$ cat src/rtl/fetch_decode_if.sv
// Fetch/decode bus bundle: PC address, imem port, ALU flag, redirects, issue.
// Latency: none (wires only).
// Backpressure: none; the PC advances every cycle and follows jump/branch.
interface fetch_decode_if;
    logic [7:0]  address;
    logic [7:0]  imem_addr;
    logic [15:0] imem_rdata;
    logic        alu_zero;
    logic        jump;
    logic [7:0]  jump_adr;
    logic        branch;
    logic [7:0]  branch_adr;
    logic [15:0] instr;
    logic [7:0]  instr_pc;
    logic        instr_valid;
    logic        halted;

    // Environment side: PC, instruction memory and execute stage.
    modport master (
        output address, imem_rdata, alu_zero,
        input  imem_addr, jump, jump_adr, branch, branch_adr,
        input  instr, instr_pc, instr_valid, halted
    );

    // Fetch/decode block side.
    modport slave (
        input  address, imem_rdata, alu_zero,
        output imem_addr, jump, jump_adr, branch, branch_adr,
        output instr, instr_pc, instr_valid, halted
    );
endinterface

$ cat src/rtl/fetch_decode.sv
// Fetch/decode: reads imem at the PC, decodes JMP/BZ/BNZ/HALT, issues the rest.
// Latency: address in cycle t is decoded/issued in cycle t+2.
// Backpressure: none; taken transfers squash the two wrong-path words in flight.
module fetch_decode (
    input  logic           clk,
    input  logic           reset,
    fetch_decode_if.slave  bus
);

    typedef enum logic {
        ST_RUN  = 1'b0,
        ST_HALT = 1'b1
    } state_t;

    localparam logic [3:0] OP_BNZ  = 4'hC;
    localparam logic [3:0] OP_BZ   = 4'hD;
    localparam logic [3:0] OP_JMP  = 4'hE;
    localparam logic [3:0] OP_HALT = 4'hF;

    // Fetch stage: address of the word currently on imem_rdata.
    logic [7:0]  addr_d1_q, addr_d1_d;
    logic        vld_d1_q,  vld_d1_d;

    // Instruction register stage.
    logic [15:0] ir_q,      ir_d;
    logic [7:0]  ir_pc_q,   ir_pc_d;
    logic        ir_vld_q,  ir_vld_d;

    // Wrong-path words still to be discarded after the current IR load.
    logic [1:0]  squash_cnt_q, squash_cnt_d;

    state_t      state_q, state_d;
    logic [7:0]  halt_pc_q, halt_pc_d;

    // Decode results.
    logic        jump_c;
    logic [7:0]  jump_adr_c;
    logic        branch_c;
    logic [7:0]  branch_adr_c;
    logic        issue_c;
    logic        taken_c;
    logic [1:0]  squash_eff;

    logic [3:0]  opcode;
    logic [7:0]  target;

    assign opcode = ir_q[15:12];
    assign target = ir_q[7:0];

    // Decode the IR and choose the next control state.
    always_comb begin
        jump_c       = 1'b0;
        jump_adr_c   = 8'h00;
        branch_c     = 1'b0;
        branch_adr_c = 8'h00;
        issue_c      = 1'b0;
        state_d      = state_q;
        halt_pc_d    = halt_pc_q;
        case (state_q)
            ST_RUN: begin
                if (ir_vld_q) begin
                    case (opcode)
                        OP_JMP: begin
                            jump_c     = 1'b1;
                            jump_adr_c = target;
                        end
                        OP_BZ: begin
                            if (bus.alu_zero) begin
                                branch_c     = 1'b1;
                                branch_adr_c = target;
                            end
                        end
                        OP_BNZ: begin
                            if (!bus.alu_zero) begin
                                branch_c     = 1'b1;
                                branch_adr_c = target;
                            end
                        end
                        OP_HALT: begin
                            state_d   = ST_HALT;
                            halt_pc_d = ir_pc_q;
                        end
                        default: begin
                            issue_c = 1'b1;
                        end
                    endcase
                end
            end
            ST_HALT: begin
                // Keep the PC pinned on the HALT instruction until reset.
                jump_c     = 1'b1;
                jump_adr_c = halt_pc_q;
            end
            default: begin
                state_d = ST_RUN;
            end
        endcase
    end

    // A redirect only counts as taken in RUN; the HALT spin needs no squash.
    assign taken_c = (state_q == ST_RUN) && (jump_c || branch_c);

    // Fetch/IR next state. A taken transfer kills the load on this very edge
    // (PC+1) and the next one (PC+2), so the effective count at this edge is
    // 2 and what is left over after the load is stored.
    always_comb begin
        addr_d1_d    = bus.address;
        vld_d1_d     = 1'b1;
        squash_eff   = taken_c ? 2'd2 : squash_cnt_q;
        ir_d         = bus.imem_rdata;
        ir_pc_d      = addr_d1_q;
        ir_vld_d     = vld_d1_q && (squash_eff == 2'd0);
        squash_cnt_d = (squash_eff == 2'd0) ? 2'd0 : squash_eff - 2'd1;
    end

    // Control state register.
    always_ff @(posedge clk) begin
        if (reset) begin
            state_q   <= ST_RUN;
            halt_pc_q <= 8'h00;
        end else begin
            state_q   <= state_d;
            halt_pc_q <= halt_pc_d;
        end
    end

    // Fetch pipeline, IR and squash counter registers.
    always_ff @(posedge clk) begin
        if (reset) begin
            addr_d1_q    <= 8'h00;
            vld_d1_q     <= 1'b0;
            ir_q         <= 16'h0000;
            ir_pc_q      <= 8'h00;
            ir_vld_q     <= 1'b0;
            squash_cnt_q <= 2'd0;
        end else begin
            addr_d1_q    <= addr_d1_d;
            vld_d1_q     <= vld_d1_d;
            ir_q         <= ir_d;
            ir_pc_q      <= ir_pc_d;
            ir_vld_q     <= ir_vld_d;
            squash_cnt_q <= squash_cnt_d;
        end
    end

    assign bus.imem_addr   = bus.address;
    assign bus.jump        = jump_c;
    assign bus.jump_adr    = jump_adr_c;
    assign bus.branch      = branch_c;
    assign bus.branch_adr  = branch_adr_c;
    assign bus.instr       = ir_q;
    assign bus.instr_pc    = ir_pc_q;
    assign bus.instr_valid = issue_c;
    assign bus.halted      = (state_q == ST_HALT);

endmodule
$ cat src/flat_wrapper.sv
// flat-port wrapper written by rule: the top's interface ports become plain ports
module fetch_decode_flat 
  (clk, reset, bus_address, bus_imem_rdata, bus_alu_zero, bus_imem_addr, bus_jump, bus_jump_adr, bus_branch, bus_branch_adr, bus_instr, bus_instr_pc, bus_instr_valid, bus_halted);
  fetch_decode_if bus_i ();
  input  logic clk;
  input  logic reset;
  input wire logic [$bits(bus_i.address)-1:0] bus_address;
  input wire logic [$bits(bus_i.imem_rdata)-1:0] bus_imem_rdata;
  input wire logic [$bits(bus_i.alu_zero)-1:0] bus_alu_zero;
  output wire logic [$bits(bus_i.imem_addr)-1:0] bus_imem_addr;
  output wire logic [$bits(bus_i.jump)-1:0] bus_jump;
  output wire logic [$bits(bus_i.jump_adr)-1:0] bus_jump_adr;
  output wire logic [$bits(bus_i.branch)-1:0] bus_branch;
  output wire logic [$bits(bus_i.branch_adr)-1:0] bus_branch_adr;
  output wire logic [$bits(bus_i.instr)-1:0] bus_instr;
  output wire logic [$bits(bus_i.instr_pc)-1:0] bus_instr_pc;
  output wire logic [$bits(bus_i.instr_valid)-1:0] bus_instr_valid;
  output wire logic [$bits(bus_i.halted)-1:0] bus_halted;
  assign bus_i.address = bus_address;
  assign bus_i.imem_rdata = bus_imem_rdata;
  assign bus_i.alu_zero = bus_alu_zero;
  assign bus_imem_addr = bus_i.imem_addr;
  assign bus_jump = bus_i.jump;
  assign bus_jump_adr = bus_i.jump_adr;
  assign bus_branch = bus_i.branch;
  assign bus_branch_adr = bus_i.branch_adr;
  assign bus_instr = bus_i.instr;
  assign bus_instr_pc = bus_i.instr_pc;
  assign bus_instr_valid = bus_i.instr_valid;
  assign bus_halted = bus_i.halted;
  fetch_decode u_core (.clk(clk), .reset(reset), .bus(bus_i));
endmodule
$ cat config.mk
export PLATFORM = ihp-sg13g2
export DESIGN_NAME = fetch_decode_flat
export DESIGN_NICKNAME = d
export VERILOG_FILES = /design/src/rtl/fetch_decode_if.sv /design/src/rtl/fetch_decode.sv /design/src/flat_wrapper.sv
export SDC_FILE = /design/constraint.sdc
export NUM_CORES = 1
export LEC_CHECK = 0
export ABC_CLOCK_PERIOD_IN_PS = 1600
export BUFFER_PORTS_ARGS = -buffer_cell sg13g2_buf_2
export CORE_MARGIN = 30
export CORE_UTILIZATION = 30
export DETAILED_ROUTE_END_ITERATION = 16
export PLACE_DENSITY = 0.54
export SLEW_MARGIN = 20
export SYNTH_ARGS = -nofsm -noshare
export SYNTH_HDL_FRONTEND = slang
export SYNTH_SLANG_ARGS = --single-unit
$ cat constraint.sdc
create_clock -name clk -period 1.6 [get_ports clk]
set_input_delay 0 -clock clk [delete_from_list [all_inputs] [get_ports clk]]
set_output_delay 0 -clock clk [all_outputs]
set_load 0.005 [all_outputs]
-- After elaboration in Yosys (flattened, before gate mapping)
Index checks and enable logic that the tools add are counted.
- flip-flop bits (word level): 45
- output and inout bits: 52
- logic and storage cells: 45
- input port bits: 27
- bitwise operators: 1
- $add $sub $neg: 1
- reduce and logical (&&, ||, !) cells: 7
- eq/ne operators: 4
- muxes and demuxes: 24
- operators with widths (cell ; count):
    8-bit 2-to-1 mux ; 6
    8-bit case mux with 2 select lines ; 2
    4-bit == test (second input constant) ; 4
    1-bit 2-to-1 mux ; 13
    1-bit case mux with 2 select lines ; 2
    4-bit OR reduction ; 1
    3-bit AND reduction ; 1
    1-bit logical AND ; 2
    2-bit logical NOT ; 1
    2-bit 2-to-1 mux ; 1
    2-bit OR reduction ; 1
    2-bit by 1-bit subtractor with 2-bit output (second input constant) ; 1
    1-bit logical OR ; 1
    1-bit inverter ; 1

-- Depth between registers and ports, before layout
Gate-level depths: netlist of run 1.
- depth after elaboration: 9
- depth in mapped cells: 4
- mapped depth without buffers: 3

-- Least setup slack after synthesis of run 1
No wires, ideal clock.
- path kind: flip-flop to flip-flop
- start point: register u_core.ir_q[15] (netlist: u_core.bus.instr[15])
- end point: register u_core.halt_pc_q[0]
- library setup time: 122 ps
- arrival time: 866 ps
- setup slack: 612 ps
- required time: 1478 ps
- period minus slack after synthesis: 988 ps
- buffers on the path: 0
- stages on the path, launching flop included: 4
- path through: dfrbpq_1 > nand4_1 > nor3_2 > mux2_1
- cells in the longest elaborated chain, start to end: 2
- ends and longest elaborated chain (element ; line ; text):
    start: declaration ; fetch_decode.sv:25 ; logic [15:0] ir_q, ir_d;
    start signal: assignment ; fetch_decode.sv:139 ; ir_q <= ir_d;
    4-bit == test ; fetch_decode.sv:62 ; case (opcode)
    3-bit AND reduction (no source line) ; -- ;
    end signal: assignment ; fetch_decode.sv:123 ; halt_pc_q <= halt_pc_d;
    end: declaration ; fetch_decode.sv:33 ; logic [7:0] halt_pc_q, halt_pc_d;
Every way passes these cells.
A chain may end at the register's enable or synchronous reset.

-- Final worst setup path of run 1
- start point: register u_core.ir_q[15] (netlist: u_core.bus.instr[15])
- end point: output port bus_jump_adr[2]
- cells in the longest elaborated chain, start to end: 4
- ends and longest elaborated chain (element ; line ; text):
    4-bit == test ; fetch_decode.sv:62 ;
    8-bit 2-to-1 mux ; fetch_decode.sv:62 ;
    8-bit 2-to-1 mux ; fetch_decode.sv:61 ; if (ir_vld_q) begin
    8-bit case mux with 2 select lines ; fetch_decode.sv:59 ; case (state_q)
    end: declaration ; flat_wrapper.sv:12 ; output wire logic [$bits(bus_i.jump_adr)-1:0] bus_jump_adr;
Every way passes these cells.

==> results.md, run 1 <==
- Synth warn: 1
- Vias: 1436
- Register area: 2205 um^2
- Clock Skew: 0.003685 ns
- Antenna violations before repair: 0
- Rel. slew slack: 0.8514
- Total GRT Usage: 0.03962
- Routed wl Metal3: 3211 um
- Hold WC Path Type: in2reg
- DP Cell Count: 292
- Die H: 166.7 um
- Outcome: finished clean
- Die Width: 166.7 um
- Post-Synthesis Cell Area: 3413 um^2
- Fin crit share: 0.8110
- CP arrival: 1.30 ns
- Num CTS Buffers: 9
- DRC: 0
- Die ar.: 27780 um^2
- Metal2 wire length: 4618 um
- Pleak: 0.4184 uW
- Final wirelength: 7896 um
- WL/cell: 23.93 um
- Fraction of layout instances using a drive strength above 1: 0.2667
- Nets@finish: 356
- PD cells: 437.0 nW/um^2
- Worst hold slack: 0.1010 ns
- Max Root-Sink Buffers: 2
- Worst-Margin Slew: 0.3726 ns
- Post-synthesis simple-gate area fraction: 0.2222
- Area occupied by multi-input gates: 1018 um^2
- Achievable frequency: 770.6 MHz
- RSZ-0062 raised after global routing: no
- Post-DP HPWL: 6398 um
- GPL Wtd Cong: 0.5340
- Row Count: 28
- Clk sinks: 45
- Dominant cell type by area after synthesis: dfrbpq_1
- Min Tclk post-route: 1.298 ns
- Root buffer cell: buf_4
- Mux contribution to synthesized area: 0.04253
- Vias in the first global route: 1482
- Post-Syn Instances: 177
- Final setup viols: 0
- Count of cell types in the netlist: 20
- Mapped Avg Cell Area: 19.28 um^2
- Critical Path RT: 1.60 ns
- Antenna cell count: 0
- Antenna Nets Post-Route: 0
- Top cell type's share of synthesized area: 0.6459
- Metal4 wire length: 66 um
- WS Path Type: reg2out
- Critical-path maximum fanout: 8
- Max-cap violations: 0
- I/O pin cnt: 79
- Area grow syn2layout: 45.35%
- Peak supply drop: 3.447 mV
- Total negative slack: 0 ns
- Post-synthesis register bit count: 45
- CTS tree: done
- Slew Limit Fails: 0
- Tapcell Cnt: 0
- Xor/xnor share of the synthesized area: 0.004253
- Initial core utilization: 0.3040
- Iter 0 DRT Violations: 31
- H-tree levels: 3
- Setup WS post-layout: 0.3023 ns
- Total gr overflow: 0
- Pre-Repair DR Iteration Count: 4
- Main combinational cell family by area after synthesis: simple AND/OR/NAND/NOR gates
- Max-fanout violation count: 0
- Synth top area cells: dfrbpq_1, nor2b_1, mux2_1
- Clk slew on worst S/H paths: 0.04 ns
- Via density per instance: 4.352
- Total core area: 11230 um^2
- Worst-Skew Late Latency: 0.23 ns
- Setup Slack @ Placement: 0.4618 ns
- Largest net degree at the start of global routing: 9
- PortBufs: 78
- Type of origin of the critical path: flip-flop
- Fillers: 694
- Post-synthesis compound-gate area fraction: 0.02924
- Sequential-to-total area share from yosys stat: 0.6459
- CP endpoint kind: output port
- First-pass GRT wire length: 11530 um
- Final Hold Viols: 0
- Post-route insts no fill: 330
-- per-stage QoR --
step / instance area, um^2 / util / total power [uW]
after CTS: 4961 / 0.4418 / 2201
after global routing: 4961 / 0.4418 / 2257
after floorplan: 3732 / - / 1641
final: 4961 / 0.4418 / 2168
after global placement: 4389 / 0.3909 / 1704
after detailed placement: 4389 / 0.3909 / 1705
-- worst paths after layout --
check,from,endpoint,slack (ns),depth (start not counted)
hold reg to reg,u_core.addr_d1_q[1]$_SDFF_PP0_,u_core.bus.instr_pc[1]$_SDFF_PP0_,0.26,1
hold / removal,bus_alu_zero,u_core.squash_cnt_q[0]$_SDFF_PP0_,0.10,4
setup reg to reg,u_core.bus.instr[15]$_SDFF_PP0_,u_core.halt_pc_q[7]$_SDFFE_PP0P_,0.47,3
setup / recovery,u_core.bus.instr[15]$_SDFF_PP0_,bus_jump_adr[2],0.30,4
-- layout make-up --
| class | instances | share of cell area |
|---|---|---|
| Multi-Input combinational cell | 103 | 0.2052 |
| Tie cell | 45 | 0.06584 |
| Inverter | 11 | 0.01207 |
| Sequential cell | 45 | 0.4444 |
| Clock buffer | 9 | 0.02634 |
| Timing Repair Buffer | 114 | 0.2429 |
| Clock inverter | 3 | 0.003292 |
-- layer usage --
metal   GRT usage  part of all wire
Metal3    0.05861              0.41
Metal2     0.1051              0.58
Metal5          0                 0
Metal4          0            0.0084
-- cells by family (layout without fill, tap and decap cells) --
kind of cell,Yosys count,count (layout)
simple gates,83,83
flops,45,45
buf+inv,28,137
compound gates,11,11
mux,8,8
other cells,1,45
xor+xnor,1,1
-- worst max-delay path, cell delays in order, from the launching register on --
cell	delay (ns)
dfrbpq_1	0.22
and4_1	0.21
nand3_1	0.32
o21ai_1	0.20
buf_2	0.13
-- Yosys cell counts (all sizes together) --
| cell | number |
|---|---|
| nand3 | 3 |
| nor4 | 2 |
| or2 | 1 |
| o21ai | 9 |
| a21oi | 2 |
| nor3 | 4 |
| nand2 | 10 |
| and4 | 1 |
| tiehi | 1 |
| xor2 | 1 |
| buf | 17 |
| nor2b | 48 |
| nor2 | 2 |
| dfrbpq | 45 |
| mux2 | 8 |
| nand3b | 2 |
| nand4 | 2 |
| and2 | 8 |
| inv | 11 |
-- registers in the layout, summed over array words and instances (netlist names) --
signal	flops
u_core.bus.instr	16
u_core.addr_d1_q	8
u_core.bus.instr_pc	8
u_core.halt_pc_q	8
u_core.squash_cnt_q	2
u_core.bus.halted	1
u_core.ir_vld_q	1
u_core.vld_d1_q	1
-- layout by cell type, fill, tap and decap left out, types with 9 or more instances in the layout --
master,instances
buf_1,10
buf_2,78
buf_4,9
dfrbpq_1,45
dlygate4sd3_1,26
inv_1,14
nand2_1,10
nor2b_1,48
o21ai_1,9
tiehi,45
-- report_power, final --
group          internal, uW  switching (uW)
Clock                   212             232
Sequential             1560            13.7
Combinational          95.0            57.7
Total                  1860             303
-- timing repair --
| action | in CTS | in global routing |
|---|---|---|
| hold buffers | 26 | 0 |
| setup buffers | 0 | 0 |
| endpoints found under the hold margin | 26 | 0 |
| gates resized for setup | 0 | 0 |
No activity file was read; power rests on OpenSTA's default activity.
==> run 2: changes to the inputs <==
--- a/config.mk
+++ b/config.mk
@@ -5,7 +5,7 @@
 export SDC_FILE = /design/constraint.sdc
 export NUM_CORES = 1
 export LEC_CHECK = 0
-export ABC_CLOCK_PERIOD_IN_PS = 1600
+export ABC_CLOCK_PERIOD_IN_PS = 1200
 export BUFFER_PORTS_ARGS = -buffer_cell sg13g2_buf_2
 export CORE_MARGIN = 30
 export CORE_UTILIZATION = 30
==> constraint.sdc (replaced) <==
create_clock -name clk -period 1.2 [get_ports clk]
set_input_delay 0 -clock clk [delete_from_list [all_inputs] [get_ports clk]]
set_output_delay 0 -clock clk [all_outputs]
set_load 0.005 [all_outputs]
==> results.md, run 2 (synthesis results as in run 1) <==
- Worst-Skew Late Latency: 0.23 ns (about the same)
- Largest net degree at the start of global routing: 9 (unchanged)
- Total GRT Usage: 0.03996 (was 0.03962)
- Antenna cell count: 0 (unchanged)
- Antenna violations before repair: 0 (unchanged)
- GPL Wtd Cong: 0.5320 (was 0.5340)
- Tapcell Cnt: 0 (unchanged)
- PortBufs: 78 (unchanged)
- Vias: 1428 (was 1436)
- Vias in the first global route: 1555 (was 1482)
- DP Cell Count: 295 (was 292)
- Final wirelength: 8029 um (was 7896 um)
- Worst-Margin Slew: 0.1970 ns (was 0.3726 ns)
- Max-cap violations: 0 (unchanged)
- Fillers: 702 (was 694)
- Clk slew on worst S/H paths: 0.05 ns (was 0.04 ns)
- PD cells: 585.9 nW/um^2 (was 437.0 nW/um^2)
- Final Hold Viols: 0 (unchanged)
- Num CTS Buffers: 9 (unchanged)
- Metal4 wire length: 54 um (was 66 um)
- Sw Ratio: 0.1467 (was 0.1399)
- Hold Path End: u_core.halt_pc_q[0]$_SDFFE_PP0P_ (was u_core.squash_cnt_q[0]$_SDFF_PP0_)
- Fraction of layout instances using a drive strength above 1: 0.2861 (was 0.2667)
- Worst r2r dst: u_core.halt_pc_q[7]$_SDFFE_PP0P_ (unchanged)
- Hold WC Path Type: in2reg (unchanged)
- Total core area: 11230 um^2 (unchanged)
- Post-route insts no fill: 332 (was 330)
- Int Power: 2484 uW (was 1864 uW)
- Via density per instance: 4.301 (was 4.352)
- Clock power share: 0.211 (was 0.205)
- Max reg flops: 16 (unchanged)
- Die ar.: 27780 um^2 (unchanged)
- CTS tree: done (unchanged)
- RSZ-0062 raised after global routing: no (unchanged)
- WL/cell: 24.18 um (was 23.93 um)
- Reg2Reg Depth: 4 (was 3)
- Slew Limit Fails: 0 (unchanged)
- Row Count: 28 (unchanged)
- Setup Slack @ Placement: 0.2053 ns (was 0.4618 ns)
- Net Switching: 427.1 uW (was 303.3 uW)
- Most frequent cells in the layout: buf_2, nor2b_1, tiehi (was buf_2, nor2b_1, dfrbpq_1, tiehi, dlygate4sd3_1)
- CP endpoint kind: output port (unchanged)
- Fin crit share: 0.9258
- Seq pwr share: 0.720 (was 0.725)
- Iter 0 DRT Violations: 69 (was 31)
- Setup WS post-layout: 0.08900 ns (was 0.3023 ns)
- Root buffer cell: buf_4 (unchanged)
- Antenna Nets Post-Route: 0 (unchanged)
- R2r setup slk: 0.21 ns (was 0.47 ns)
- Final setup viols: 0 (unchanged)
- Min Tclk post-route: 1.111 ns
- I/O pin cnt: 79 (unchanged)
- Nets@finish: 358 (was 356)
- Hold Path Origin: reset (was bus_alu_zero)
- Total gr overflow: 0 (unchanged)
- Post-DP HPWL: 6491 um (was 6398 um)
- Max Root-Sink Buffers: 2 (unchanged)
- Peak supply drop: 3.669 mV (was 3.447 mV)
- First-pass GRT wire length: 11790 um (was 11530 um)
- Min-Delay Path Depth: 3 (was 4)
- Clock Skew: 0.006925 ns (was 0.003685 ns)
- RR Startpoint: u_core.ir_vld_q$_SDFF_PP0_ (was u_core.bus.instr[15]$_SDFF_PP0_)
- Pleak: 0.4182 uW (was 0.4184 uW)
- Die Width: 166.7 um (unchanged)
- Type of origin of the critical path: flip-flop (unchanged)
- Die H: 166.7 um (unchanged)
- Total negative slack: 0 ns (unchanged)
- DRC: 0 (unchanged)
- Rel. slew slack: 0.9214 (was 0.8514)
- H-tree levels: 3 (unchanged)
- Initial core utilization: 0.3040 (unchanged)
- Routed wl Metal3: 3297 um (was 3211 um)
- Critical-path maximum fanout: 6 (was 8)
- Metal2 wire length: 4677 um (was 4618 um)
- Outcome: finished clean (unchanged)
- Pre-Repair DR Iteration Count: 4 (unchanged)
- WS Path Type: reg2out (unchanged)
- Critical Path RT: 1.20 ns (was 1.60 ns)
- Tot Pwr: 2912 uW (was 2168 uW)
- Achievable frequency: 900.1 MHz
- Comb pwr share: 0.069 (was 0.070)
- Area grow syn2layout: 45.61% (was 45.35%)
- CP arrival: 1.11 ns (was 1.30 ns)
- Max-fanout violation count: 0 (unchanged)
- Clk sinks: 45 (unchanged)
- Most common cell after layout, fill and taps aside: buf_2 (unchanged)
run 2: cell types whose count changed in the layout (fill, tap and decap cells not counted), sizes merged:
cell         change
buf              +4
dlygate4sd3      -2
run 2: routing by layer:
metal,GRT usage,share of wire
Metal5,0,0
Metal4,0,0.0067
Metal3,0.06059,0.41
Metal2,0.1041,0.58
run 2: worst max-delay path, cell delays in order, from the launching register on:
cell and delay [ns]:
dfrbpq_2 0.21, and4_1 0.19, nand3_1 0.10, buf_2 0.13
o21ai_1 0.13, buf_2 0.11
run 2: cell type report:
class | instances | area, um^2 | area share
clock buffers | 9 | 130.6 | 0.02629
clock inverters | 3 | 16.33 | 0.003286
inverters | 11 | 59.88 | 0.01205
multi-input cells | 103 | 1018 | 0.2048
flip-flops and latches | 45 | 2212 | 0.4451
tie cells | 45 | 326.6 | 0.06572
repair buffers | 116 | 1207 | 0.2428
run 2: power groups by stage:
stage / logic (uW) / registers, uW / clock network, uW
after floorplan: 73.0 / 2110 / 0
after global placement: 155 / 2120 / 0
after detailed placement: 156 / 2120 / 0
after CTS: 204 / 2090 / 649
after global routing: 224 / 2100 / 709
final: 201 / 2100 / 615
run 2: through the flow:
step                cell area [um^2]  hold WS [ns]  utilization
floorplan                       3732       0.05346            -
global placement                4413        0.1274       0.3930
detailed placement              4413        0.1280       0.3930
CTS                             4961       0.05320       0.4418
global route                    4970       0.05697       0.4426
finish                          4970       0.05588       0.4426
run 2: worst max path at each step:
stage,depth (start not counted),start,to,slack (ns)
global route,5,u_core.bus.halted$_SDFF_PP0_,bus_jump_adr[4],0.003
detailed placement,4,u_core.bus.instr[15]$_SDFF_PP0_,u_core.halt_pc_q[7]$_SDFFE_PP0P_,0.21
global placement,4,u_core.bus.instr[15]$_SDFF_PP0_,u_core.halt_pc_q[5]$_SDFFE_PP0P_,0.23
finish,5,u_core.ir_vld_q$_SDFF_PP0_,bus_jump_adr[4],0.09
floorplan,3,u_core.bus.instr[15]$_SDFF_PP0_,u_core.halt_pc_q[0]$_SDFFE_PP0P_,0.21
CTS,5,u_core.bus.instr[14]$_SDFF_PP0_,bus_branch_adr[3],0.07
run 2: what timing repair did:
action / CTS / global route
setup buffers: 1 / 0
pin swaps: 1 / 1
hold endpoints to repair: 24 / 0
hold buffers: 24 / 0
gates resized for setup: 1 / 5
setup endpoints to repair: 6 / 8
